Note: the PDK is modified. The flow below ran on IHP SG13G2 with a modified .lib file, in which the cells' delays, pin capacitances and power were randomly rescaled. The results are therefore not those of the original IHP SG13G2. The other PDK files (.lef, .gds, wire RC) are unchanged.

**src/rtl/wb_gain_statis_pkg.sv**
```systemverilog
// Shared types and helpers for the white-balance gain/statistics block:
// Bayer colour and pattern encodings, FSM states, unity gain and saturating add.
package wb_gain_statis_pkg;

  typedef enum logic [1:0] {BAYER_R, BAYER_GR, BAYER_GB, BAYER_B} bayer_color_e;
  typedef enum logic [1:0] {PAT_GR, PAT_RG, PAT_GB, PAT_BG} bayer_pattern_e;
  typedef enum logic [1:0] {ST_IDLE, ST_ACTIVE, ST_DONE} wb_state_e;

  localparam int DEFAULT_WB_RATIO = 8;

  function automatic int unsigned unity_gain(input int unsigned ratio);
    return 32'd1 << ratio;
  endfunction

  // Greens on the red row are GR, greens on the blue row are GB.
  function automatic bayer_color_e bayer_color(input bayer_pattern_e pat,
                                               input logic row_odd,
                                               input logic col_odd);
    bayer_color_e c;
    case (pat)
      PAT_GR:  c = row_odd ? (col_odd ? BAYER_GB : BAYER_B)  : (col_odd ? BAYER_R  : BAYER_GR);
      PAT_RG:  c = row_odd ? (col_odd ? BAYER_B  : BAYER_GB) : (col_odd ? BAYER_GR : BAYER_R);
      PAT_GB:  c = row_odd ? (col_odd ? BAYER_GR : BAYER_R)  : (col_odd ? BAYER_B  : BAYER_GB);
      default: c = row_odd ? (col_odd ? BAYER_R  : BAYER_GR) : (col_odd ? BAYER_GB : BAYER_B);
    endcase
    return c;
  endfunction

  // Adds two values and clamps the result to a w-bit all-ones ceiling.
  function automatic logic [63:0] sat_add(input logic [63:0] a,
                                          input logic [63:0] b,
                                          input int unsigned w);
    logic [64:0] sum;
    logic [63:0] max_val;
    max_val = (64'd1 << w) - 64'd1;
    sum     = {1'b0, a} + {1'b0, b};
    return (sum > {1'b0, max_val}) ? max_val : sum[63:0];
  endfunction

endpackage

```
**src/rtl/wb_gain_statis_mult.sv**
```systemverilog
// Two-stage gain pipeline: stage 1 registers the full product, stage 2 the
// shifted and clamped pixel; frame/line valids travel alongside.
module wb_gain_mult #(
  parameter int DAT_W  = 10,
  parameter int GAIN_W = 11,
  parameter int RATIO  = 8
) (
  input  logic              clk,
  input  logic              reset,
  input  logic              i_fval,
  input  logic              i_lval,
  input  logic [DAT_W-1:0]  iv_pix_data,
  input  logic [GAIN_W-1:0] iv_gain,
  output logic              o_fval,
  output logic              o_lval,
  output logic [DAT_W-1:0]  ov_pix_data
);

  localparam int PROD_W = DAT_W + GAIN_W;

  logic [PROD_W-1:0] product;
  logic [PROD_W-1:0] shifted;
  logic [DAT_W-1:0]  sat_pix;
  logic              fval_s1;
  logic              lval_s1;

  always_ff @(posedge clk) begin
    if (reset) begin
      product <= '0;
      fval_s1 <= 1'b0;
      lval_s1 <= 1'b0;
    end else begin
      product <= PROD_W'(iv_pix_data) * PROD_W'(iv_gain);
      fval_s1 <= i_fval;
      lval_s1 <= i_lval;
    end
  end

  always_comb begin
    shifted = product >> RATIO;
    sat_pix = (shifted > PROD_W'({DAT_W{1'b1}})) ? {DAT_W{1'b1}} : shifted[DAT_W-1:0];
  end

  always_ff @(posedge clk) begin
    if (reset) begin
      o_fval      <= 1'b0;
      o_lval      <= 1'b0;
      ov_pix_data <= '0;
    end else begin
      o_fval      <= fval_s1;
      o_lval      <= lval_s1;
      ov_pix_data <= sat_pix;
    end
  end

endmodule

```
**src/rtl/wb_gain_statis.sv**
```systemverilog
// White-balance block: per-channel gain on the Bayer stream plus per-channel
// raw sums over the AOI, published with an optional interrupt at frame end.
module wb_gain_statis
  import wb_gain_statis_pkg::*;
#(
  parameter logic [15:0] BAYER_PATTERN    = "GR",
  parameter int          SENSOR_DAT_WIDTH = 10,
  parameter int          WB_OFFSET_WIDTH  = 12,
  parameter int          WB_GAIN_WIDTH    = 11,
  parameter int          WB_STATIS_WIDTH  = 29,
  parameter int          WB_RATIO         = DEFAULT_WB_RATIO
) (
  input  logic                        clk_sensor_pix,
  input  logic                        reset,
  input  logic                        i_fval,
  input  logic                        i_lval,
  input  logic [SENSOR_DAT_WIDTH-1:0] iv_pix_data,
  input  logic                        i_interrupt_en_wb,
  input  logic [WB_OFFSET_WIDTH-1:0]  iv_wb_offset_x_start,
  input  logic [WB_OFFSET_WIDTH-1:0]  iv_wb_offset_width,
  input  logic [WB_OFFSET_WIDTH-1:0]  iv_wb_offset_y_start,
  input  logic [WB_OFFSET_WIDTH-1:0]  iv_wb_offset_height,
  input  logic [WB_GAIN_WIDTH-1:0]    iv_wb_gain_r,
  input  logic [WB_GAIN_WIDTH-1:0]    iv_wb_gain_g,
  input  logic [WB_GAIN_WIDTH-1:0]    iv_wb_gain_b,
  output logic                        o_fval,
  output logic                        o_lval,
  output logic [SENSOR_DAT_WIDTH-1:0] ov_pix_data,
  output logic [WB_STATIS_WIDTH-1:0]  ov_wb_statis_r,
  output logic [WB_STATIS_WIDTH-1:0]  ov_wb_statis_g,
  output logic [WB_STATIS_WIDTH-1:0]  ov_wb_statis_b,
  output logic                        o_interrupt
);

  localparam int OW = WB_OFFSET_WIDTH;
  localparam int GW = WB_GAIN_WIDTH;
  localparam int SW = WB_STATIS_WIDTH;
  localparam bayer_pattern_e PAT = (BAYER_PATTERN == "RG") ? PAT_RG :
                                   (BAYER_PATTERN == "GB") ? PAT_GB :
                                   (BAYER_PATTERN == "BG") ? PAT_BG : PAT_GR;
  localparam logic [GW-1:0] GAIN_UNITY = GW'(unity_gain(WB_RATIO));

  wb_state_e state, state_nxt;
  logic fval_d, lval_d;
  logic frame_start, frame_end, armed, fwd_fval, pix_valid;

  logic [OW-1:0] x_start_s, width_s, y_start_s, height_s;
  logic [OW-1:0] cur_x_start, cur_width, cur_y_start, cur_height;
  logic [GW-1:0] gain_r_s, gain_g_s, gain_b_s;
  logic [GW-1:0] cur_gain_r, cur_gain_g, cur_gain_b, gain_sel;

  logic [OW-1:0] x_cnt, y_cnt, x_pix, y_pix;
  logic          in_aoi;
  bayer_color_e  pix_color;

  logic [SW-1:0] acc_r, acc_g, acc_b;
  logic [SW-1:0] acc_r_nxt, acc_g_nxt, acc_b_nxt;

  logic [SENSOR_DAT_WIDTH-1:0] mult_pix;

  // fval_d resets high so a frame already running at reset release never looks like a start.
  always_ff @(posedge clk_sensor_pix) begin
    if (reset) begin
      state  <= ST_IDLE;
      fval_d <= 1'b1;
      lval_d <= 1'b0;
    end else begin
      state  <= state_nxt;
      fval_d <= i_fval;
      lval_d <= i_lval;
    end
  end

  always_comb begin
    state_nxt = state;
    case (state)
      ST_IDLE:   if (frame_start) state_nxt = ST_ACTIVE;
      ST_ACTIVE: if (!i_fval) state_nxt = ST_DONE;
      ST_DONE:   state_nxt = frame_start ? ST_ACTIVE : ST_IDLE;
      default:   state_nxt = ST_IDLE;
    endcase
  end

  always_comb begin
    frame_start = i_fval && !fval_d && (state != ST_ACTIVE);
    frame_end   = (state == ST_ACTIVE) && !i_fval;
    armed       = (state == ST_ACTIVE) || frame_start;
    fwd_fval    = i_fval && armed;
    pix_valid   = fwd_fval && i_lval;
  end

  // On the frame-start cycle the live registers apply, since shadows load only at its end.
  always_comb begin
    cur_gain_r  = frame_start ? iv_wb_gain_r         : gain_r_s;
    cur_gain_g  = frame_start ? iv_wb_gain_g         : gain_g_s;
    cur_gain_b  = frame_start ? iv_wb_gain_b         : gain_b_s;
    cur_x_start = frame_start ? iv_wb_offset_x_start : x_start_s;
    cur_width   = frame_start ? iv_wb_offset_width   : width_s;
    cur_y_start = frame_start ? iv_wb_offset_y_start : y_start_s;
    cur_height  = frame_start ? iv_wb_offset_height  : height_s;
  end

  always_ff @(posedge clk_sensor_pix) begin
    if (reset) begin
      gain_r_s  <= GAIN_UNITY;
      gain_g_s  <= GAIN_UNITY;
      gain_b_s  <= GAIN_UNITY;
      x_start_s <= '0;
      width_s   <= '0;
      y_start_s <= '0;
      height_s  <= '0;
    end else if (frame_start) begin
      gain_r_s  <= iv_wb_gain_r;
      gain_g_s  <= iv_wb_gain_g;
      gain_b_s  <= iv_wb_gain_b;
      x_start_s <= iv_wb_offset_x_start;
      width_s   <= iv_wb_offset_width;
      y_start_s <= iv_wb_offset_y_start;
      height_s  <= iv_wb_offset_height;
    end
  end

  always_ff @(posedge clk_sensor_pix) begin
    if (reset) begin
      x_cnt <= '0;
      y_cnt <= '0;
    end else begin
      x_cnt <= (i_fval && i_lval) ? x_cnt + 1'b1 : '0;
      if (frame_start)
        y_cnt <= '0;
      else if (i_fval && lval_d && !i_lval)
        y_cnt <= y_cnt + 1'b1;
    end
  end

  always_comb begin
    x_pix     = x_cnt;
    y_pix     = frame_start ? '0 : y_cnt;
    pix_color = bayer_color(PAT, y_pix[0], x_pix[0]);
    in_aoi    = ({1'b0, x_pix} >= {1'b0, cur_x_start}) &&
                ({1'b0, x_pix} <  ({1'b0, cur_x_start} + {1'b0, cur_width})) &&
                ({1'b0, y_pix} >= {1'b0, cur_y_start}) &&
                ({1'b0, y_pix} <  ({1'b0, cur_y_start} + {1'b0, cur_height}));
    case (pix_color)
      BAYER_R: gain_sel = cur_gain_r;
      BAYER_B: gain_sel = cur_gain_b;
      default: gain_sel = cur_gain_g;
    endcase
    mult_pix = pix_valid ? iv_pix_data : '0;
  end

  always_comb begin
    acc_r_nxt = frame_start ? '0 : acc_r;
    acc_g_nxt = frame_start ? '0 : acc_g;
    acc_b_nxt = frame_start ? '0 : acc_b;
    if (pix_valid && in_aoi) begin
      case (pix_color)
        BAYER_R: acc_r_nxt = SW'(sat_add(64'(acc_r_nxt), 64'(iv_pix_data), SW));
        BAYER_B: acc_b_nxt = SW'(sat_add(64'(acc_b_nxt), 64'(iv_pix_data), SW));
        default: acc_g_nxt = SW'(sat_add(64'(acc_g_nxt), 64'(iv_pix_data), SW));
      endcase
    end
  end

  // Publishing on the falling-edge cycle makes results and interrupt visible one cycle later.
  always_ff @(posedge clk_sensor_pix) begin
    if (reset) begin
      acc_r          <= '0;
      acc_g          <= '0;
      acc_b          <= '0;
      ov_wb_statis_r <= '0;
      ov_wb_statis_g <= '0;
      ov_wb_statis_b <= '0;
      o_interrupt    <= 1'b0;
    end else begin
      acc_r       <= acc_r_nxt;
      acc_g       <= acc_g_nxt;
      acc_b       <= acc_b_nxt;
      o_interrupt <= frame_end && i_interrupt_en_wb;
      if (frame_end) begin
        ov_wb_statis_r <= acc_r;
        ov_wb_statis_g <= acc_g;
        ov_wb_statis_b <= acc_b;
      end
    end
  end

  wb_gain_mult #(
    .DAT_W (SENSOR_DAT_WIDTH),
    .GAIN_W(WB_GAIN_WIDTH),
    .RATIO (WB_RATIO)
  ) u_gain_mult (
    .clk        (clk_sensor_pix),
    .reset      (reset),
    .i_fval     (fwd_fval),
    .i_lval     (pix_valid),
    .iv_pix_data(mult_pix),
    .iv_gain    (gain_sel),
    .o_fval     (o_fval),
    .o_lval     (o_lval),
    .ov_pix_data(ov_pix_data)
  );

endmodule

```
**config.mk**
```make
export PLATFORM = ihp-sg13g2
export DESIGN_NAME = wb_gain_statis
export DESIGN_NICKNAME = d
export VERILOG_FILES = /design/src/rtl/wb_gain_statis_pkg.sv /design/src/rtl/wb_gain_statis_mult.sv /design/src/rtl/wb_gain_statis.sv
export SDC_FILE = /design/constraint.sdc
export NUM_CORES = 1
export LEC_CHECK = 0
export ABC_AREA = 0
export BUFFER_PORTS_ARGS = -buffer_cell sg13g2_buf_2
export CAP_MARGIN = 40
export CORE_ASPECT_RATIO = 1.2
export CORE_MARGIN = 22
export CORE_UTILIZATION = 30
export CTS_CLUSTER_DIAMETER = 120
export DETAILED_ROUTE_END_ITERATION = 10
export GPL_ROUTABILITY_DRIVEN = 1
export GPL_TIMING_DRIVEN = 0
export LIB_FILES = /design/modified/sg13g2_stdcell_typ_1p20V_25C.lib
export SLEW_MARGIN = 30
export SYNTH_ARGS = -nofsm -noshare
export SYNTH_HDL_FRONTEND = slang
export SYNTH_SLANG_ARGS = --single-unit
```
**constraint.sdc**
```tcl
create_clock -name clk_sensor_pix -period 6.4 [get_ports clk_sensor_pix]
set_clock_uncertainty 0.05 [all_clocks]
set_input_delay 0.32 -clock clk_sensor_pix [delete_from_list [all_inputs] [get_ports clk_sensor_pix]]
set_output_delay 0.32 -clock clk_sensor_pix [all_outputs]
set_load 0.02 [all_outputs]
```
**ihp-sg13g2_excerpts/config.mk**
```make
# Excerpt of ihp-sg13g2/config.mk
# The design's config.mk overrides what is set with ?=.
export DONT_USE_CELLS += \
sg13g2_lgcp_1 \
sg13g2_sighold \
sg13g2_slgcp_1 \
sg13g2_dfrbp_2
export CORE_MARGIN ?= 17.5
export PLACE_DENSITY ?= 0.65
export MIN_ROUTING_LAYER    ?= Metal2
export MAX_ROUTING_LAYER    ?= Metal5
```
**ihp-sg13g2_excerpts/tech.lef**
```lef
# Excerpt of ihp-sg13g2/lef/sg13g2_tech.lef
LAYER Metal1
  TYPE ROUTING ;
  DIRECTION HORIZONTAL ;
  PITCH 0.42 ;
  WIDTH 0.16 ;
END Metal1
LAYER Metal2
  TYPE ROUTING ;
  DIRECTION VERTICAL ;
  PITCH 0.48 ;
  WIDTH 0.20 ;
END Metal2
LAYER Metal3
  TYPE ROUTING ;
  DIRECTION HORIZONTAL ;
  PITCH 0.42 ;
  WIDTH 0.20 ;
END Metal3
LAYER Metal4
  TYPE ROUTING ;
  DIRECTION VERTICAL ;
  PITCH 0.48 ;
  WIDTH 0.20 ;
END Metal4
LAYER Metal5
  TYPE ROUTING ;
  DIRECTION HORIZONTAL ;
  PITCH 0.42 ;
  WIDTH 0.20 ;
END Metal5
# Excerpt of ihp-sg13g2/lef/sg13g2_stdcell.lef
SITE CoreSite
  CLASS CORE ;
  SIZE 0.48 BY 3.78 ;
END CoreSite
```
**ihp-sg13g2_excerpts/setRC.tcl**
```tcl
# Excerpt of ihp-sg13g2/setRC.tcl
# Resistance in kohm and capacitance in pF, per um of wire. Final timing uses extracted values instead.
set_layer_rc -layer Metal2 -resistance 2.53519E-03 -capacitance 1.69121E-04
set_layer_rc -layer Metal3 -resistance 1.54329E-03 -capacitance 1.82832E-04
set_layer_rc -layer Metal4 -resistance 6.31424E-04 -capacitance 1.66454E-04
set_layer_rc -layer Metal5 -resistance 6.84051E-04 -capacitance 8.57431E-05
set_wire_rc -signal -resistance 2.07259E-03 -capacitance 1.73072E-04
set_wire_rc -clock -resistance 2.48603E-03 -capacitance 1.44812E-04
```
**ihp-sg13g2_excerpts/modified/cells.lib**
```liberty
/* Modified .lib (not the original IHP SG13G2 values) */
/* Excerpt of the modified library that the flow read. Cells: for some kinds of gate, the type with
   the most instances after synthesis of run 1. It also covers part of the worst setup path after
   synthesis of run 1. Delay tables are given for some arcs of that path, cut to the rows and
   columns near its slews and loads. Of an arc's conditions, only those that set its delay on the
   path are kept. The other tables are samples, cut to their first index points. Everything else is
   left out. */
/* /design/modified/sg13g2_stdcell_typ_1p20V_25C.lib (modified) */
library (sg13g2_stdcell_typ_1p20V_25C) {
  delay_model : table_lookup;
  capacitive_load_unit (1,pf);
  leakage_power_unit : "1pW";
  time_unit : "1ns";
  voltage_unit : "1V";
  nom_voltage : 1.2;
  power_lut_template (POWER_7x7ds1) {
    variable_1 : input_transition_time;
    variable_2 : total_output_net_capacitance;
  }
  lu_table_template (TIMING_DELAY_7x7ds1) {
    variable_1 : input_net_transition;
    variable_2 : total_output_net_capacitance;
  }
  power_lut_template (passive_POWER_7x1ds1) {
    variable_1 : input_transition_time;
  }
  cell (sg13g2_a21oi_1) {
    area : 9.072;
    cell_leakage_power : 81.2787;
    pin (Y) {
      direction : "output";
      function : "!((A1*A2)+B1)";
      internal_power () {
        related_pin : "B1";
        rise_power (POWER_7x7ds1) {
          index_1 ("0.0186, 0.0966, 0.174");
          index_2 ("0.001, 0.0234");
          values ( \
            "0.00240321, 0.0028827", \
            "0.00233951, 0.00261601", \
            "0.00250454, 0.00253398" \
          );
        }
      }
    }
    pin (A1) {
      direction : "input";
      capacitance : 0.00262211;
    }
    pin (A2) {
      direction : "input";
      capacitance : 0.00265306;
    }
    pin (B1) {
      direction : "input";
      capacitance : 0.00250411;
    }
  }
  cell (sg13g2_a22oi_1) {
    area : 10.8486;
    pin (Y) {
      direction : "output";
      function : "!((A1*A2)+(B1*B2))";
      timing () {
        related_pin : "B1";
        timing_sense : negative_unate;
        timing_type : combinational;
        when : "(A1 * !A2)";
        cell_rise (TIMING_DELAY_7x7ds1) {
          index_1 ("0.0186, 0.0966, 0.174");
          index_2 ("0.001, 0.0234");
          values ( \
            "0.0735457, 0.244178", \
            "0.112996, 0.290543", \
            "0.139904, 0.334928" \
          );
        }
      }
    }
    pin (A1) {
      direction : "input";
      capacitance : 0.00270014;
    }
    pin (A2) {
      direction : "input";
      capacitance : 0.00269325;
    }
    pin (B1) {
      direction : "input";
      capacitance : 0.00264295;
    }
    pin (B2) {
      direction : "input";
      capacitance : 0.00262339;
    }
  }
  cell (sg13g2_and2_1) {
    area : 9.072;
    cell_leakage_power : 79.8138;
    pin (X) {
      direction : "output";
      function : "(A*B)";
      timing () {
        related_pin : "B";
        timing_sense : positive_unate;
        timing_type : combinational;
        cell_rise (TIMING_DELAY_7x7ds1) {
          index_1 ("0.0186, 0.0966, 0.174");
          index_2 ("0.001, 0.0234");
          values ( \
            "0.0786595, 0.155075", \
            "0.112978, 0.19027", \
            "0.136375, 0.214996" \
          );
        }
      }
    }
    pin (A) {
      direction : "input";
      capacitance : 0.00200862;
    }
    pin (B) {
      direction : "input";
      capacitance : 0.00200353;
    }
  }
  cell (sg13g2_buf_1) {
    area : 7.2576;
    cell_leakage_power : 52.9522;
    pin (X) {
      direction : "output";
      function : "A";
    }
    pin (A) {
      direction : "input";
      capacitance : 0.00176544;
    }
  }
  cell (sg13g2_buf_8) {
    area : 23.5872;
    pin (X) {
      direction : "output";
      function : "A";
      timing () {
        related_pin : "A";
        timing_sense : positive_unate;
        timing_type : combinational;
        cell_rise (TIMING_DELAY_7x7ds1) {
          index_1 ("0.0186, 0.0966");
          index_2 ("0.001, 0.1872");
          values ( \
            "0.0715141, 0.16475", \
            "0.119908, 0.21465" \
          );
        }
      }
    }
    pin (A) {
      direction : "input";
      capacitance : 0.00668131;
    }
  }
  cell (sg13g2_dfrbpq_1) {
    area : 48.9888;
    cell_leakage_power : 245.048;
    pin (Q) {
      direction : "output";
      function : "IQ";
      timing () {
        related_pin : "CLK";
        timing_sense : non_unate;
        timing_type : rising_edge;
        cell_rise (TIMING_DELAY_7x7ds1) {
          index_1 ("0.0186, 0.0966, 0.174");
          index_2 ("0.001, 0.0234, 0.039");
          values ( \
            "0.275109, 0.389939, 0.466175", \
            "0.341234, 0.457076, 0.533516", \
            "0.386412, 0.50204, 0.578461" \
          );
        }
      }
    }
    pin (CLK) {
      direction : "input";
      capacitance : 0.00252041;
      internal_power () {
        rise_power (passive_POWER_7x1ds1) {
          index_1 ("0.0186, 0.0966");
          values ( \
            "0.00684902, 0.00660951" \
          );
        }
      }
    }
    pin (D) {
      direction : "input";
      capacitance : 0.00129185;
    }
    pin (RESET_B) {
      direction : "input";
      capacitance : 0.00462886;
    }
    ff (IQ,IQN) {
      clear : "RESET_B'";
      clocked_on : "CLK";
      next_state : "D";
    }
  }
  cell (sg13g2_inv_1) {
    area : 5.4432;
    cell_leakage_power : 39.062;
    pin (Y) {
      direction : "output";
      function : "!(A)";
      timing () {
        related_pin : "A";
        timing_sense : negative_unate;
        timing_type : combinational;
        cell_rise (TIMING_DELAY_7x7ds1) {
          index_1 ("0.0186, 0.0966, 0.174");
          index_2 ("0.001, 0.0234");
          values ( \
            "0.0228268, 0.0942356", \
            "0.0442151, 0.141391", \
            "0.0548998, 0.178743" \
          );
        }
      }
    }
    pin (A) {
      direction : "input";
      capacitance : 0.0026954;
    }
  }
  cell (sg13g2_mux2_1) {
    area : 18.144;
    cell_leakage_power : 174.901;
    pin (X) {
      direction : "output";
      function : "(!S*A0)+(S*A1)";
      timing () {
        related_pin : "S";
        timing_sense : positive_unate;
        timing_type : combinational;
        when : "(!A0 * A1)";
        cell_fall (TIMING_DELAY_7x7ds1) {
          index_1 ("0.0186, 0.0966, 0.174");
          index_2 ("0.001, 0.0234");
          values ( \
            "0.13096, 0.210665", \
            "0.167851, 0.247832", \
            "0.194432, 0.276041" \
          );
        }
      }
    }
    pin (A0) {
      direction : "input";
      capacitance : 0.00205761;
    }
    pin (A1) {
      direction : "input";
      capacitance : 0.00213461;
    }
    pin (S) {
      direction : "input";
      capacitance : 0.00373723;
    }
  }
  cell (sg13g2_nand2_1) {
    area : 7.2576;
    cell_leakage_power : 30.8733;
    pin (Y) {
      direction : "output";
      function : "!(A*B)";
      internal_power () {
        related_pin : "B";
        rise_power (POWER_7x7ds1) {
          index_1 ("0.0186, 0.0966");
          index_2 ("0.001, 0.0234, 0.039");
          values ( \
            "0.00138107, 0.00148553, 0.00146805", \
            "0.00127306, 0.00138915, 0.00139283" \
          );
        }
      }
    }
    pin (A) {
      direction : "input";
      capacitance : 0.00271277;
    }
    pin (B) {
      direction : "input";
      capacitance : 0.00279943;
    }
  }
  cell (sg13g2_nand3_1) {
    area : 9.072;
    pin (Y) {
      direction : "output";
      function : "!(A*B*C)";
      timing () {
        related_pin : "C";
        timing_sense : negative_unate;
        timing_type : combinational;
        cell_fall (TIMING_DELAY_7x7ds1) {
          index_1 ("0.0186, 0.0966, 0.174");
          index_2 ("0.001, 0.0234");
          values ( \
            "0.0720104, 0.242566", \
            "0.104445, 0.281941", \
            "0.12586, 0.315231" \
          );
        }
      }
    }
    pin (A) {
      direction : "input";
      capacitance : 0.00270698;
    }
    pin (B) {
      direction : "input";
      capacitance : 0.00282892;
    }
    pin (C) {
      direction : "input";
      capacitance : 0.00280042;
    }
  }
  cell (sg13g2_nor2_1) {
    area : 7.2576;
    cell_leakage_power : 55.5587;
    pin (Y) {
      direction : "output";
      function : "!(A+B)";
    }
    pin (A) {
      direction : "input";
      capacitance : 0.00240214;
    }
    pin (B) {
      direction : "input";
      capacitance : 0.00230606;
    }
  }
  cell (sg13g2_nor2b_2) {
    area : 12.7008;
    pin (Y) {
      direction : "output";
      function : "!(A+!B_N)";
      timing () {
        related_pin : "B_N";
        timing_sense : positive_unate;
        timing_type : combinational;
        cell_rise (TIMING_DELAY_7x7ds1) {
          index_1 ("0.0186, 0.0966");
          index_2 ("0.001, 0.0468");
          values ( \
            "0.0895553, 0.243939", \
            "0.132906, 0.287425" \
          );
        }
      }
    }
    pin (A) {
      direction : "input";
      capacitance : 0.0044806;
    }
    pin (B_N) {
      direction : "input";
      capacitance : 0.00211757;
    }
  }
  cell (sg13g2_o21ai_1) {
    area : 9.072;
    cell_leakage_power : 102.578;
    pin (Y) {
      direction : "output";
      function : "!((A1+A2)*B1)";
      timing () {
        related_pin : "A2";
        timing_sense : negative_unate;
        timing_type : combinational;
        cell_rise (TIMING_DELAY_7x7ds1) {
          index_1 ("0.0186, 0.0966, 0.174");
          index_2 ("0.001, 0.0234");
          values ( \
            "0.057899, 0.2142", \
            "0.0870184, 0.249472", \
            "0.107457, 0.283927" \
          );
        }
      }
    }
    pin (A1) {
      direction : "input";
      capacitance : 0.00273096;
    }
    pin (A2) {
      direction : "input";
      capacitance : 0.00270589;
    }
    pin (B1) {
      direction : "input";
      capacitance : 0.0025998;
    }
  }
  cell (sg13g2_or3_1) {
    area : 12.7008;
    cell_leakage_power : 51.2077;
    pin (X) {
      direction : "output";
      function : "(A+B+C)";
      timing () {
        related_pin : "A";
        timing_sense : positive_unate;
        timing_type : combinational;
        cell_rise (TIMING_DELAY_7x7ds1) {
          index_1 ("0.0186, 0.0966");
          index_2 ("0.001, 0.0234");
          values ( \
            "0.071012, 0.145417", \
            "0.115986, 0.190825" \
          );
        }
      }
    }
    pin (A) {
      direction : "input";
      capacitance : 0.0022051;
    }
    pin (B) {
      direction : "input";
      capacitance : 0.00214849;
    }
    pin (C) {
      direction : "input";
      capacitance : 0.00204262;
    }
  }
  cell (sg13g2_tiehi) {
    area : 7.2576;
    cell_leakage_power : 22.0651;
    pin (L_HI) {
      direction : "output";
      function : "1";
    }
  }
  cell (sg13g2_xnor2_1) {
    area : 14.5152;
    cell_leakage_power : 159.709;
    pin (Y) {
      direction : "output";
      function : "!(A^B)";
    }
    pin (A) {
      direction : "input";
      capacitance : 0.00421634;
    }
    pin (B) {
      direction : "input";
      capacitance : 0.00381623;
    }
  }
  cell (sg13g2_xor2_1) {
    area : 14.5152;
    pin (X) {
      direction : "output";
      function : "(A^B)";
      timing () {
        related_pin : "B";
        timing_sense : positive_unate;
        timing_type : combinational;
        when : "!A";
        cell_fall (TIMING_DELAY_7x7ds1) {
          index_1 ("0.0186, 0.0966");
          index_2 ("0.001, 0.0234");
          values ( \
            "0.0995863, 0.174507", \
            "0.137979, 0.214677" \
          );
        }
      }
    }
    pin (A) {
      direction : "input";
      capacitance : 0.00430895;
    }
    pin (B) {
      direction : "input";
      capacitance : 0.00385171;
    }
  }
}
```
Results with the modified .lib:
=== Cells and area after synthesis of run 1, for the excerpt's cell types ===
{| class="wikitable"
|+ Cells by type
! library cell !! number !! area (um2)
|-
| nand2_1 || 528 || 3832.0
|-
| buf_1 || 344 || 2496.6
|-
| a21oi_1 || 322 || 2921.2
|-
| dfrbpq_1 || 311 || 15235.5
|-
| nor2_1 || 232 || 1683.8
|-
| o21ai_1 || 231 || 2095.6
|-
| xnor2_1 || 161 || 2336.9
|-
| nand3_1 || 152 || 1378.9
|-
| and2_1 || 118 || 1070.5
|-
| inv_1 || 102 || 555.2
|-
| a22oi_1 || 84 || 911.3
|-
| xor2_1 || 70 || 1016.1
|-
| mux2_1 || 50 || 907.2
|-
| or3_1 || 38 || 482.6
|-
| buf_8 || 36 || 849.1
|-
| nor2b_2 || 1 || 12.7
|-
| tiehi || 1 || 7.3
|-
| types not in the excerpt (23) || 815 || 9821.3
|-
| all cells || 3596 || 47613.9
|}

=== Cell delays on the worst setup path before layout of run 1 ===
OpenSTA, ideal clock, no wires.

* Path type: input port to flip-flop
* Input arrival: 0.3200 ns

{| class="wikitable"
|+ Arcs
! library cell !! timing arc !! edge in and out !! input slew (ns) !! output load (pF) !! cell delay (ns)
|-
| buf_8 || A -> X || rise -> rise || 0.0000 || 0.0119 || 0.0654
|-
| nor2b_2 || B_N -> Y || rise -> rise || 0.0239 || 0.0068 || 0.1120
|-
| buf_8 || A -> X || rise -> rise || 0.0567 || 0.0259 || 0.1077
|-
| buf_16 || A -> X || rise -> rise || 0.0360 || 0.0482 || 0.0944
|-
| buf_16 || A -> X || rise -> rise || 0.0341 || 0.0282 || 0.0882
|-
| nand3_1 || C -> Y || rise -> fall || 0.0278 || 0.0046 || 0.1031
|-
| and2_1 || A -> X || fall -> fall || 0.0804 || 0.0020 || 0.0949
|-
| buf_2 || A -> X || fall -> fall || 0.0219 || 0.0085 || 0.0930
|-
| mux2_1 || S -> X || fall -> fall || 0.0342 || 0.0049 || 0.1522
|-
| a21oi_1 || B1 -> Y || fall -> rise || 0.0502 || 0.0056 || 0.1076
|-
| nand3_1 || C -> Y || rise -> fall || 0.1003 || 0.0025 || 0.1176
|-
| a22oi_1 || B1 -> Y || fall -> rise || 0.0815 || 0.0056 || 0.1417
|-
| [... 5 more ...] || n/a || n/a || n/a || n/a || n/a
|-
| a221oi_1 || A2 -> Y || fall -> rise || 0.0526 || 0.0052 || 0.2183
|-
| o21ai_1 || A1 -> Y || rise -> fall || 0.1744 || 0.0024 || 0.0963
|-
| a21o_1 || A2 -> X || fall -> fall || 0.0520 || 0.0028 || 0.1536
|-
| buf_4 || A -> X || fall -> fall || 0.0353 || 0.0096 || 0.0978
|-
| a221oi_1 || A2 -> Y || fall -> rise || 0.0297 || 0.0030 || 0.1817
|-
| buf_4 || A -> X || rise -> rise || 0.1391 || 0.0260 || 0.1918
|-
| and2_1 || B -> X || rise -> rise || 0.0610 || 0.0030 || 0.1042
|-
| buf_4 || A -> X || rise -> rise || 0.0353 || 0.0254 || 0.1278
|-
| buf_8 || A -> X || rise -> rise || 0.0549 || 0.0261 || 0.1067
|-
| nand3_1 || C -> Y || rise -> fall || 0.0360 || 0.0038 || 0.1007
|-
| xor2_1 || B -> X || fall -> fall || 0.0856 || 0.0026 || 0.1379
|-
| o21ai_1 || A2 -> Y || fall -> rise || 0.0595 || 0.0013 || 0.0752
|}

* Arrival: 3.9091 ns
* Data required time: 6.1247 ns
* Path slack: 2.2156 ns

Results with the modified .lib:
==> metrics.md, run 1 <==
| Metric | Value |
|---|---|
| Crit-path max cell delay | `330 ps` |
| First-pass DRT Iterations | `5` |
| Root Buffer | `buf_16` |
| H-tree levels | `3` |
| Port Buffer Count | `158` |
| GRT Total Usage | `8.869%` |
| Vias | `27,500` |
| Final setup violation count | `0` |
| Antenna Nets Post-Route | `0` |
| Count leader, synth | `nand2_1` |
| N_taps | `0` |
| R2R setup slack | `320 ps` |
| CP most frequent cell | `buf_8` |
| Mapped Area | `47,620 µm²` |
| Hold_buf cts | `0` |
| Worst-path cell with the longest stage delay | `dfrbpq_1` |
| Post-synthesis sequential area ratio | `32.00%` |
| Critical Path RT | `6490 ps` |
| RR Startpoint | `state[1]$_SDFFE_PP0P_` |
| Worst-Skew Late Latency | `370 ps` |
| First-pass GRT wire length | `198,100 µm` |
| Min-Delay Path Class | `in -> reg` |
| Hold endpoint | `o_interrupt$_SDFF_PP0_` |
| Number of synthesized register bits | `311` |
| Routed vias/inst | `6.379` |
| Worst Setup Slack, final | `320.9 ps` |
| Dpl cells | `4,238` |
| Hpwl dp | `114,000 µm` |
| Post-DR wirelength/cell | `31.83 µm` |
| Num rows | `115` |
| Synth Area per Inst | `13.24 µm²` |
| Die width | `407.7 µm` |
| N_diodes | `0` |
| Fin crit share | `94.99%` |
| GP Congestion | `0.5615` |
| Share of post-route cells with drive strength above 1 | `11.92%` |
| Placed inst area | `52,560 µm²` |
| Largest net degree at the start of global routing | `9` |
| Netlist cell types | `40` |
| TritonCTS Buffers | `50` |
| Io pins | `196` |
| WP data arrival | `6170 ps` |
| Total gr overflow | `0` |
| HP Start | `i_interrupt_en_wb` |
| Die Y | `480.4 µm` |
| Slew margin rel. | `78.82%` |
| Clk slew on worst S/H paths | `30 ps` |
| Area grow syn2layout | `17.24%` |
| Post-layout nets | `4,397` |
| Yosys top cell area share | `32.00%` |
| Worst VDD drop | `2592 µV` |
| Final wirelength | `137,200 µm` |
| Worst-Margin Slew | `531.2 ps` |
| Critical Path Sink Type | `register` |
| Pins over their fanout limit | `0` |
| Synth cell count leaders | `nand2_1, buf_1, a21oi_1` |
| Number of global-route vias before repair | `26,020` |
| Leading area contributor after synthesis | `dfrbpq_1` |
| DIE AREA | `195,900 µm²` |
| PnR Total Power | `3.903 mW` |
| Main synth FF type | `dfrbpq_1` |
| Starting Density | `30.15%` |
| Routed wl Metal3 | `57,430 µm` |
| Crit Path Class | `reg -> reg` |
| Synth warn | `1` |
| Post-synthesis cell count | `3,596` |
| Hold depth | `2` |
| Pwr Density | `69.91 nW/µm²` |
| R2r endpoint | `acc_g[24]$_SDFF_PP0_` |
| Status | `finished, final reports clean` |
| Startpoint Class | `register` |
| Slew Limit Fails | `0` |
| Max-cap violations | `0` |
| Reg2Reg Depth | `38` |
| Crit path time final | `6079 ps` |
| Non-filler instance count after layout | `4,311` |
| Clk sink count | `311` |
| Starting DRT DRC Count | `2,015` |
| CTS tree | `built` |
| FMAX | `164.5 MHz` |
| Crit Path Max Fanout | `8` |
| Core area | `158,000 µm²` |
| Wire length on Metal4 | `11,320 µm` |
| WL Metal2 | `67,810 µm` |
| Clock Tree Buf Depth | `3` |
| Final hold slack | `95.65 ps` |
| Leak Pwr | `2638 nW` |
| Cell area after layout | `55,830 µm²` |
| Area contributors post-synth | `dfrbpq_1, nand2_1, a21oi_1` |
| Hold Fails Final Rpt | `0` |
| Placement Setup Slack | `-4240 ps` |
| Initial antenna violation count | `1` |
| Residual DRC | `0` |
power by group:
| part | total (mW) | switching, mW | internal [mW] |
|---|---|---|---|
| registers | 1.65 | 0.00528 | 1.64 |
| clock network | 1.81 | 0.591 | 1.22 |
| logic | 0.443 | 0.289 | 0.154 |
| total | 3.90 | 0.885 | 3.01 |
critical path: cells and delay by family (launching register included):
kind | cells | cell delay [ps]
AND/OR/NAND/NOR | 7 | 910
AO/OA/AOI/OAI | 2 | 300
flip-flops | 1 | 330
buffers and inverters | 29 | 4230
layout make-up:
class                   count  area [µm²]
clock inverters             3       21.77
clock buffers              59        2676
inverters                 102       555.2
tie cells                 311        2257
multi-input cells        2643       26650
flip-flops and latches    311       15240
plain buffers             539        5289
repair buffers            343        3146
fillers                 10430      102100
how the worst max path moves through the flow:
stage | from | endpoint | slack, ps | cells after the start
after floorplan | i_fval | acc_g[25]$_SDFF_PP0_ | 2220 | 29
after global placement | i_fval | width_s[7]$_SDFF_PP0_ | 290 | 23
after detailed placement | state[1]$_SDFFE_PP0P_ | gain_b_s[1]$_SDFF_PP0_ | -4240 | 37
after CTS | fval_d$_SDFF_PP1_ | acc_g[25]$_SDFF_PP0_ | 20 | 32
after global routing | x_cnt[0]$_SDFF_PP0_ | u_gain_mult.product[20]$_SDFF_PP0_ | -10 | 29
final | state[1]$_SDFFE_PP0P_ | acc_g[24]$_SDFF_PP0_ | 320 | 38
state kept, by name (all words and copies together) (netlist names), 12 cells and up:
name                 cells
height_s                12
acc_g                   29
y_start_s               12
acc_b                   29
ov_wb_statis_g          29
ov_wb_statis_b          29
acc_r                   29
x_start_s               12
ov_wb_statis_r          29
x_cnt                   12
y_cnt                   12
width_s                 12
u_gain_mult.product     13
repair_timing:
| action | CTS | global route |
|---|---|---|
| pin swaps | 2 | 16 |
| setup endpoints to repair | 153 | 135 |
| setup buffers | 2 | 9 |
| resized for setup | 86 | 35 |
per-stage QoR:
stage                     TNS (ps)  utilization (%)
after global routing        -14.75            35.34
after global placement           0            32.48
after CTS                        0            35.21
after detailed placement   -517980            33.28
final                            0            35.34
after floorplan                  0                -
cells by family after synthesis:
family / Yosys count / share of synthesized area (%)
AO/OA/AOI/OAI: 826 / 17.90
XOR/XNOR: 231 / 7.042
other: 1 / 0.01524
flip-flops: 311 / 32.00
buffers and inverters: 641 / 12.14
multiplexers: 63 / 2.946
AND/OR/NAND/NOR: 1523 / 27.96
cell usage in the layout (no fill, tap or decap), types with 34 or more instances in the layout:
cell      synthesis  final
buf_1           344    461
nand4_1         124    124
nand3_1         152    152
tiehi             1    311
a21o_1           83     82
a21oi_1         322    321
a22oi_1          84     84
dfrbpq_1        311    311
or2_1            34     34
inv_1           102    104
a221oi_1         92     92
buf_2           107    301
nor3_1           84     81
or3_1            38     38
nand2_1         528    527
and2_1          118    118
xor2_1           70     70
mux2_1           50     50
nor2_1          232    231
xnor2_1         161    161
nand2b_1         46     45
buf_16            5     64
o21ai_1         231    231
and3_1           38     38
buf_4            47     64
buf_8            36     51
per-layer routing:
metal / track usage [%] / part of all wire [%]
Metal2: 21.92 / 49
Metal3: 13.34 / 42
Metal4: 1.068 / 8.2
Metal5: 0.09713 / 0.48
Note: power is estimated with default switching activity, not from simulation.
==> run 2: changes to the inputs <==
Settings changed: ABC_CLOCK_PERIOD_IN_PS set to 6400, PLACE_DENSITY set to 0.56, REMOVE_ABC_BUFFERS set to 1.
Results with the modified .lib:
==> run 2 against run 1 <==
  * Cell count down 8.6%
  * Flip-flop and latch count unchanged
  * Die area unchanged
  * Critical endpoint is now u_gain_mult.product[20]$_SDFF_PP0_
  * Sequential share of layout area up 2.5 points
  * Design area down 8.3%
  * Global-route usage down 0.97 points
  * Critical path depth down 10
==> metrics.md, run 2 (synthesis results as in run 1) <==
| Metric | Value |
|---|---|
| Status | `finished, final reports clean` |
| Non-filler instance count after layout | `3,941 (-8.6%)` |
| Crit path time final | `5934 ps (-145.1 ps)` |
| Critical Path End | `u_gain_mult.product[20]$_SDFF_PP0_` |
| Crit-path max cell delay | `330 ps (about the same)` |
| Switching power | `0.8323 mW (-6.0%)` |
| N_taps | `0 (unchanged)` |
| H-tree levels | `3 (unchanged)` |
| Layout fillers | `10,710 (+2.7%)` |
| RSZ-0062 raised after global routing | `yes` |
| Min-Delay Path Class | `in -> reg` |
| CP most frequent cell | `buf_1` |
| Core area | `158,000 µm² (unchanged)` |
| Utilization after layout | `32.42% (-2.9 points)` |
| Reg2Reg Depth | `28 (-26%)` |
| HP Start | `i_interrupt_en_wb` |
| RR Startpoint | `state[1]$_SDFFE_PP0P_` |
| Switching share of total power | `22.97% (+0.28 points)` |
| Die width | `407.7 µm (unchanged)` |
| Worst-Skew Late Latency | `360 ps (about the same)` |
| Vias | `25,370 (-7.8%)` |
| Clk sink count | `311 (unchanged)` |
| Crit Path Max Fanout | `8 (unchanged)` |
| TritonCTS Buffers | `49 (-2.0%)` |
| Starting Density | `30.15% (unchanged)` |
| Proportion of power drawn by combinational gates | `9.9% (-1.5 points)` |
| Die Y | `480.4 µm (unchanged)` |
| Post-layout nets | `4,036 (-8.2%)` |
| Root Buffer | `buf_16` |
| Residual DRC | `0 (unchanged)` |
| Leak Pwr | `2702 nW (+2.4%)` |
| Commonest cells after routing, fill and taps aside | `nand2_1, a21oi_1, dfrbpq_1, tiehi, buf_1` |
| Io pins | `196 (unchanged)` |
| Initial antenna violation count | `2 (+1)` |
| Total gr overflow | `0 (unchanged)` |
| Clock Tree Buf Depth | `3 (unchanged)` |
| Worst VDD drop | `5317 µV (+110%)` |
| Critical Path RT | `6450 ps (-40 ps)` |
| Fin crit share | `92.72% (-2.3 points)` |
| Final setup TNS | `0 ps (unchanged)` |
| Num rows | `115 (unchanged)` |
| Worst-Margin Slew | `673.5 ps (+142.4 ps)` |
| Clk slew on worst S/H paths | `30 ps (about the same)` |
| Critical Path Sink Type | `register` |
| Antenna Nets Post-Route | `0 (unchanged)` |
| Crit Path Class | `reg -> reg` |
| Cell Int Power | `2.788 mW (-7.5%)` |
| R2r endpoint | `u_gain_mult.product[20]$_SDFF_PP0_` |
| Pwr Density | `70.76 nW/µm² (+1.2%)` |
| Worst-path cell with the longest stage delay | `dfrbpq_1` |
| Largest net degree at the start of global routing | `9 (unchanged)` |
| Number of global-route vias before repair | `24,190 (-7.0%)` |
| Area grow syn2layout | `7.537%` |
| First-pass GRT wire length | `178,800 µm (-9.7%)` |
| Final hold slack | `113.4 ps (+17.72 ps)` |
| GP Congestion | `0.4927 (-12%)` |
| FMAX | `168.5 MHz (+2.4%)` |
| Hold Fails Final Rpt | `0 (unchanged)` |
| Starting DRT DRC Count | `1,673 (-17%)` |
| Share of post-route cells with drive strength above 1 | `8.120% (-3.8 points)` |
| Worst Setup SP | `state[1]$_SDFFE_PP0P_` |
| Flop pwr share | `45.6% (+3.3 points)` |
| Pins over their fanout limit | `0 (unchanged)` |
| Final setup violation count | `0 (unchanged)` |
| N_diodes | `0 (unchanged)` |
| Final wirelength | `122,600 µm (-11%)` |
| Commonest non-fill, non-tap cell in the layout | `nand2_1` |
| Slew margin rel. | `73.14% (-5.7 points)` |
| Startpoint Class | `register` |
| Dpl cells | `3,852 (-9.1%)` |
| Clk pwr share | `44.4% (-2.0 points)` |
| Post-DR wirelength/cell | `31.12 µm (-2.2%)` |
| Port Buffer Count | `195 (+23%)` |
| Routed vias/inst | `6.437 (+0.91%)` |
| Max-cap violations | `0 (unchanged)` |
| Hpwl dp | `99,310 µm (-13%)` |
| CTS tree | `built` |
| First-pass DRT Iterations | `5 (unchanged)` |
| R2R setup slack | `470 ps (+150 ps)` |
| GRT Total Usage | `7.897% (-0.97 points)` |
| DIE AREA | `195,900 µm² (unchanged)` |
| WP data arrival | `5980 ps (-190 ps)` |
| Slew Limit Fails | `0 (unchanged)` |
## run 2: cell count changes in the layout (fill, tap and decap cells not counted), moves of 14 or more
cell / before / now
buf_16: 64 / 50
buf_1: 461 / 286
buf_4: 64 / 4
buf_2: 301 / 232
buf_8: 51 / 0
## run 2: critical path: cells and delay by family, from the launching register on
| family | cells | cell delay (ps) |
|---|---|---|
| AND/OR/NAND/NOR | 8 | 1560 |
| flip-flops | 1 | 330 |
| buffers and inverters | 9 | 1700 |
| XOR/XNOR | 1 | 160 |
| AO/OA/AOI/OAI | 10 | 1860 |
## run 2: final cells by class
cell class	instances	area [µm²]	share of cell area, %
Inverter	102	555.2	1.084
Sequential cell	311	15240	29.75
Clock buffer	50	2268	4.429
Clock inverter	2	12.70	0.02480
Timing Repair Buffer	522	4238	8.277
Multi-Input combinational cell	2643	26640	52.02
Tie cell	311	2257	4.408
## run 2: worst min path at each step
stage	depth (start not counted)	to	slack, ps
after floorplan	1	u_gain_mult.o_fval$_SDFF_PP0_	340
after global placement	2	u_gain_mult.ov_pix_data[3]$_SDFF_PP0_	390
after detailed placement	2	u_gain_mult.ov_pix_data[6]$_SDFF_PP0_	390
after CTS	2	o_interrupt$_SDFF_PP0_	50
after global routing	2	o_interrupt$_SDFF_PP0_	40
final	2	o_interrupt$_SDFF_PP0_	110
## run 2: layer usage
metal   global-route usage [%]  wire length [µm]
Metal2                   19.90             64400
Metal3                   12.06             51830
Metal4                  0.4398              6322
Metal5                       0                85
## run 2: power groups by stage
stage	clock [mW]	combinational, mW	sequential (mW)
2_1_floorplan	0	0.195	1.67
5_1_grt	1.71	0.404	1.65
3_3_place_gp	0	0.332	1.68
3_5_place_dp	0	0.351	1.67
4_1_cts	1.64	0.354	1.65
6_report	1.61	0.360	1.65
## run 2: timing repair
item / in CTS / in global routing
endpoints found under the setup margin: 36 / 72
resized for setup: 9 / 34
setup buffers: 10 / 30
pin swaps: 6 / 16
endpoints found under the hold margin: 0 / 0
hold buffers: 0 / 0
## run 2: metrics by stage
stage                     power (mW)  cell area, µm²  setup slack (ps)
after floorplan                1.867           44640             -2811
after global placement         2.008           46410             -9362
after detailed placement       2.022           48520             -1107
after CTS                      3.645           50880             7.245
after global routing           3.766           51210            -129.9
final                          3.623           51210             466.0
==> run 3: changes to the inputs <==
Settings changed: REMOVE_ABC_BUFFERS 1 to unset, SKIP_CTS_REPAIR_TIMING set to 1.
Results with the modified .lib:
==> run 3 against run 2 <==
  * Flip-flop and latch count is the same
  * Die area is the same
  * Worst hold slack gained 33 ps
  * Wire length grew 14%
  * Global-route usage grew 1.2 points
  * Sequential power is essentially flat
  * Highest routed layer unchanged
==> metrics.md, run 3 (synthesis results as in run 1) <==
| Metric | Value |
|---|---|
| GP Congestion | `0.5525 (+12%)` |
| Max-cap violations | `0 (unchanged)` |
| Die Y | `480.4 µm (unchanged)` |
| Reg2Reg Depth | `39 (+39%)` |
| Final wirelength | `139,700 µm (+14%)` |
| Leak Pwr | `2631 nW (-2.7%)` |
| Residual DRC | `0 (unchanged)` |
| Routed vias/inst | `6.299 (-2.2%)` |
| Placement Setup Slack | `-5419 ps (-4312 ps)` |
| Area grow syn2layout | `17.47%` |
| Hpwl dp | `116,200 µm (+17%)` |
| First-pass DRT Iterations | `5 (unchanged)` |
| Pwr Density | `69.93 nW/µm² (-1.2%)` |
| Crit path time final | `6097 ps (+163.3 ps)` |
| Total gr overflow | `0 (unchanged)` |
| Clk slew on worst S/H paths | `40 ps (about the same)` |
| WP data arrival | `6160 ps (+180 ps)` |
| Crit Path Max Fanout | `8 (unchanged)` |
| Fin crit share | `95.27% (+2.6 points)` |
| Critical Path RT | `6470 ps (+20 ps)` |
| Worst-path cell with the longest stage delay | `dfrbpq_2` |
| DIE AREA | `195,900 µm² (unchanged)` |
| PnR Total Power | `3.911 mW (+8.0%)` |
| Initial antenna violation count | `0 (-2)` |
| Post-layout nets | `4,394 (+8.9%)` |
| Number of global-route vias before repair | `26,140 (+8.0%)` |
| Min-Delay Path Class | `in -> reg` |
| Worst-Skew Late Latency | `380 ps (+20 ps)` |
| Port Buffer Count | `158 (-19%)` |
| Commonest non-fill, non-tap cell in the layout | `nand2_1` |
| Core area | `158,000 µm² (unchanged)` |
| Root Buffer | `buf_16` |
| Commonest cells after routing, fill and taps aside | `nand2_1, buf_1, a21oi_1` |
| Antenna Nets Post-Route | `0 (unchanged)` |
| CTS tree | `built` |
| Buf/Inv on CP | `35 (+26)` |
| N_taps | `0 (unchanged)` |
| Placed inst area | `52,560 µm² (+8.3%)` |
| Dpl cells | `4,238 (+10%)` |
| Hold Fails Final Rpt | `0 (unchanged)` |
| Stages on worst setup path | `39 (+39%)` |
| Non-filler instance count after layout | `4,308 (+9.3%)` |
| H-tree levels | `3 (unchanged)` |
| Io pins | `196 (unchanged)` |
| Worst-Margin Slew | `521.5 ps (-152.0 ps)` |
| Startpoint Class | `register` |
| Largest net degree at the start of global routing | `9 (unchanged)` |
| Post-DR wirelength/cell | `32.43 µm (+4.2%)` |
| Starting Density | `30.15% (unchanged)` |
| Pins over their fanout limit | `0 (unchanged)` |
| Slew margin rel. | `79.20% (+6.1 points)` |
| GRT Total Usage | `9.105% (+1.2 points)` |
| Final setup violation count | `0 (unchanged)` |
| Critical Path Sink Type | `register` |
| TritonCTS Buffers | `50 (+2.0%)` |
| Vias | `27,140 (+7.0%)` |
| Starting DRT DRC Count | `1,961 (+17%)` |
| Share of post-route cells with drive strength above 1 | `12.02% (+3.9 points)` |
| Largest delay share family, worst path | `buffers and inverters` |
| Crit-path max cell delay | `330 ps (about the same)` |
| First-pass GRT wire length | `201,400 µm (+13%)` |
| Worst VDD drop | `2262 µV (-57%)` |
| Crit Path Class | `reg -> reg` |
| Status | `finished, final reports clean` |
| N_diodes | `0 (unchanged)` |
| FMAX | `164.0 MHz (-2.7%)` |
| Worst Setup Slack, final | `302.7 ps (-163.3 ps)` |
| Slew Limit Fails | `0 (unchanged)` |
| Clock Tree Buf Depth | `3 (unchanged)` |
| RSZ-0062 raised after global routing | `no` |
| Num rows | `115 (unchanged)` |
| Clk sink count | `311 (unchanged)` |
| CP most frequent cell | `buf_8` |
| Die width | `407.7 µm (unchanged)` |
| Cell area after layout | `55,940 µm² (+9.2%)` |
| Hold depth | `3 (+1)` |
==> run 3: changes by cell type in the layout (fill, tap and decap cells not counted), moves of 2 or more <==
cell / delta
a21oi_2: -2
buf_16: +14
nor2_2: +2
buf_2: +60
buf_1: +171
buf_4: +62
nor2_1: -2
buf_8: +59
a21oi_1: +2
==> run 3: metal layers <==
metal / wire, µm / track usage [%]
Metal4: 8871 / 0.4398
Metal3: 59710 / 13.94
Metal5: 258 / 0
Metal2: 70840 / 22.97
==> run 3: final timing paths <==
check | startpoint | endpoint | slack (ps)
max | state[1]$_SDFFE_PP0P_ | y_cnt[0]$_SDFFE_PP0P_ | 300
min | iv_wb_gain_b[6] | gain_b_s[6]$_SDFF_PP0_ | 150
max reg2reg | state[1]$_SDFFE_PP0P_ | y_cnt[0]$_SDFFE_PP0P_ | 300
min reg2reg | u_gain_mult.product[13]$_SDFF_PP0_ | u_gain_mult.ov_pix_data[5]$_SDFF_PP0_ | 400
==> run 3: worst register-to-register path, delay by kind of cell, from the launching register on <==
family | cells | stage delay [ps]
buffers and inverters | 35 | 5030
and+or+nand+nor | 4 | 430
DFF | 1 | 330
==> run 3: final cells by class <==
cell class	instances	area [µm²]
inverters	102	555.2
fillers	10500	102000
clock buffers	59	2676
clock inverters	3	19.96
multi-input cells	2643	26650
tie cells	311	2257
plain buffers	539	5316
flip-flops and latches	311	15240
repair buffers	340	3226
==> run 3: power by group <==
group,internal [mW],switching [mW],total (mW)
combinational,0.156,0.289,0.445
clock,1.22,0.598,1.82
sequential,1.64,0.00506,1.65
total,3.02,0.892,3.91
==> run 3: through the flow <==
step | util (%) | hold slack [ps] | setup TNS, ps
6_report | 35.41 | 146.9 | 0
5_1_grt | 35.41 | 83.58 | 0
4_1_cts | 34.98 | 75.67 | -700860
3_5_place_dp | 33.28 | 396.2 | -687790
3_3_place_gp | 32.48 | 393.4 | 0
2_1_floorplan | - | 351.2 | 0
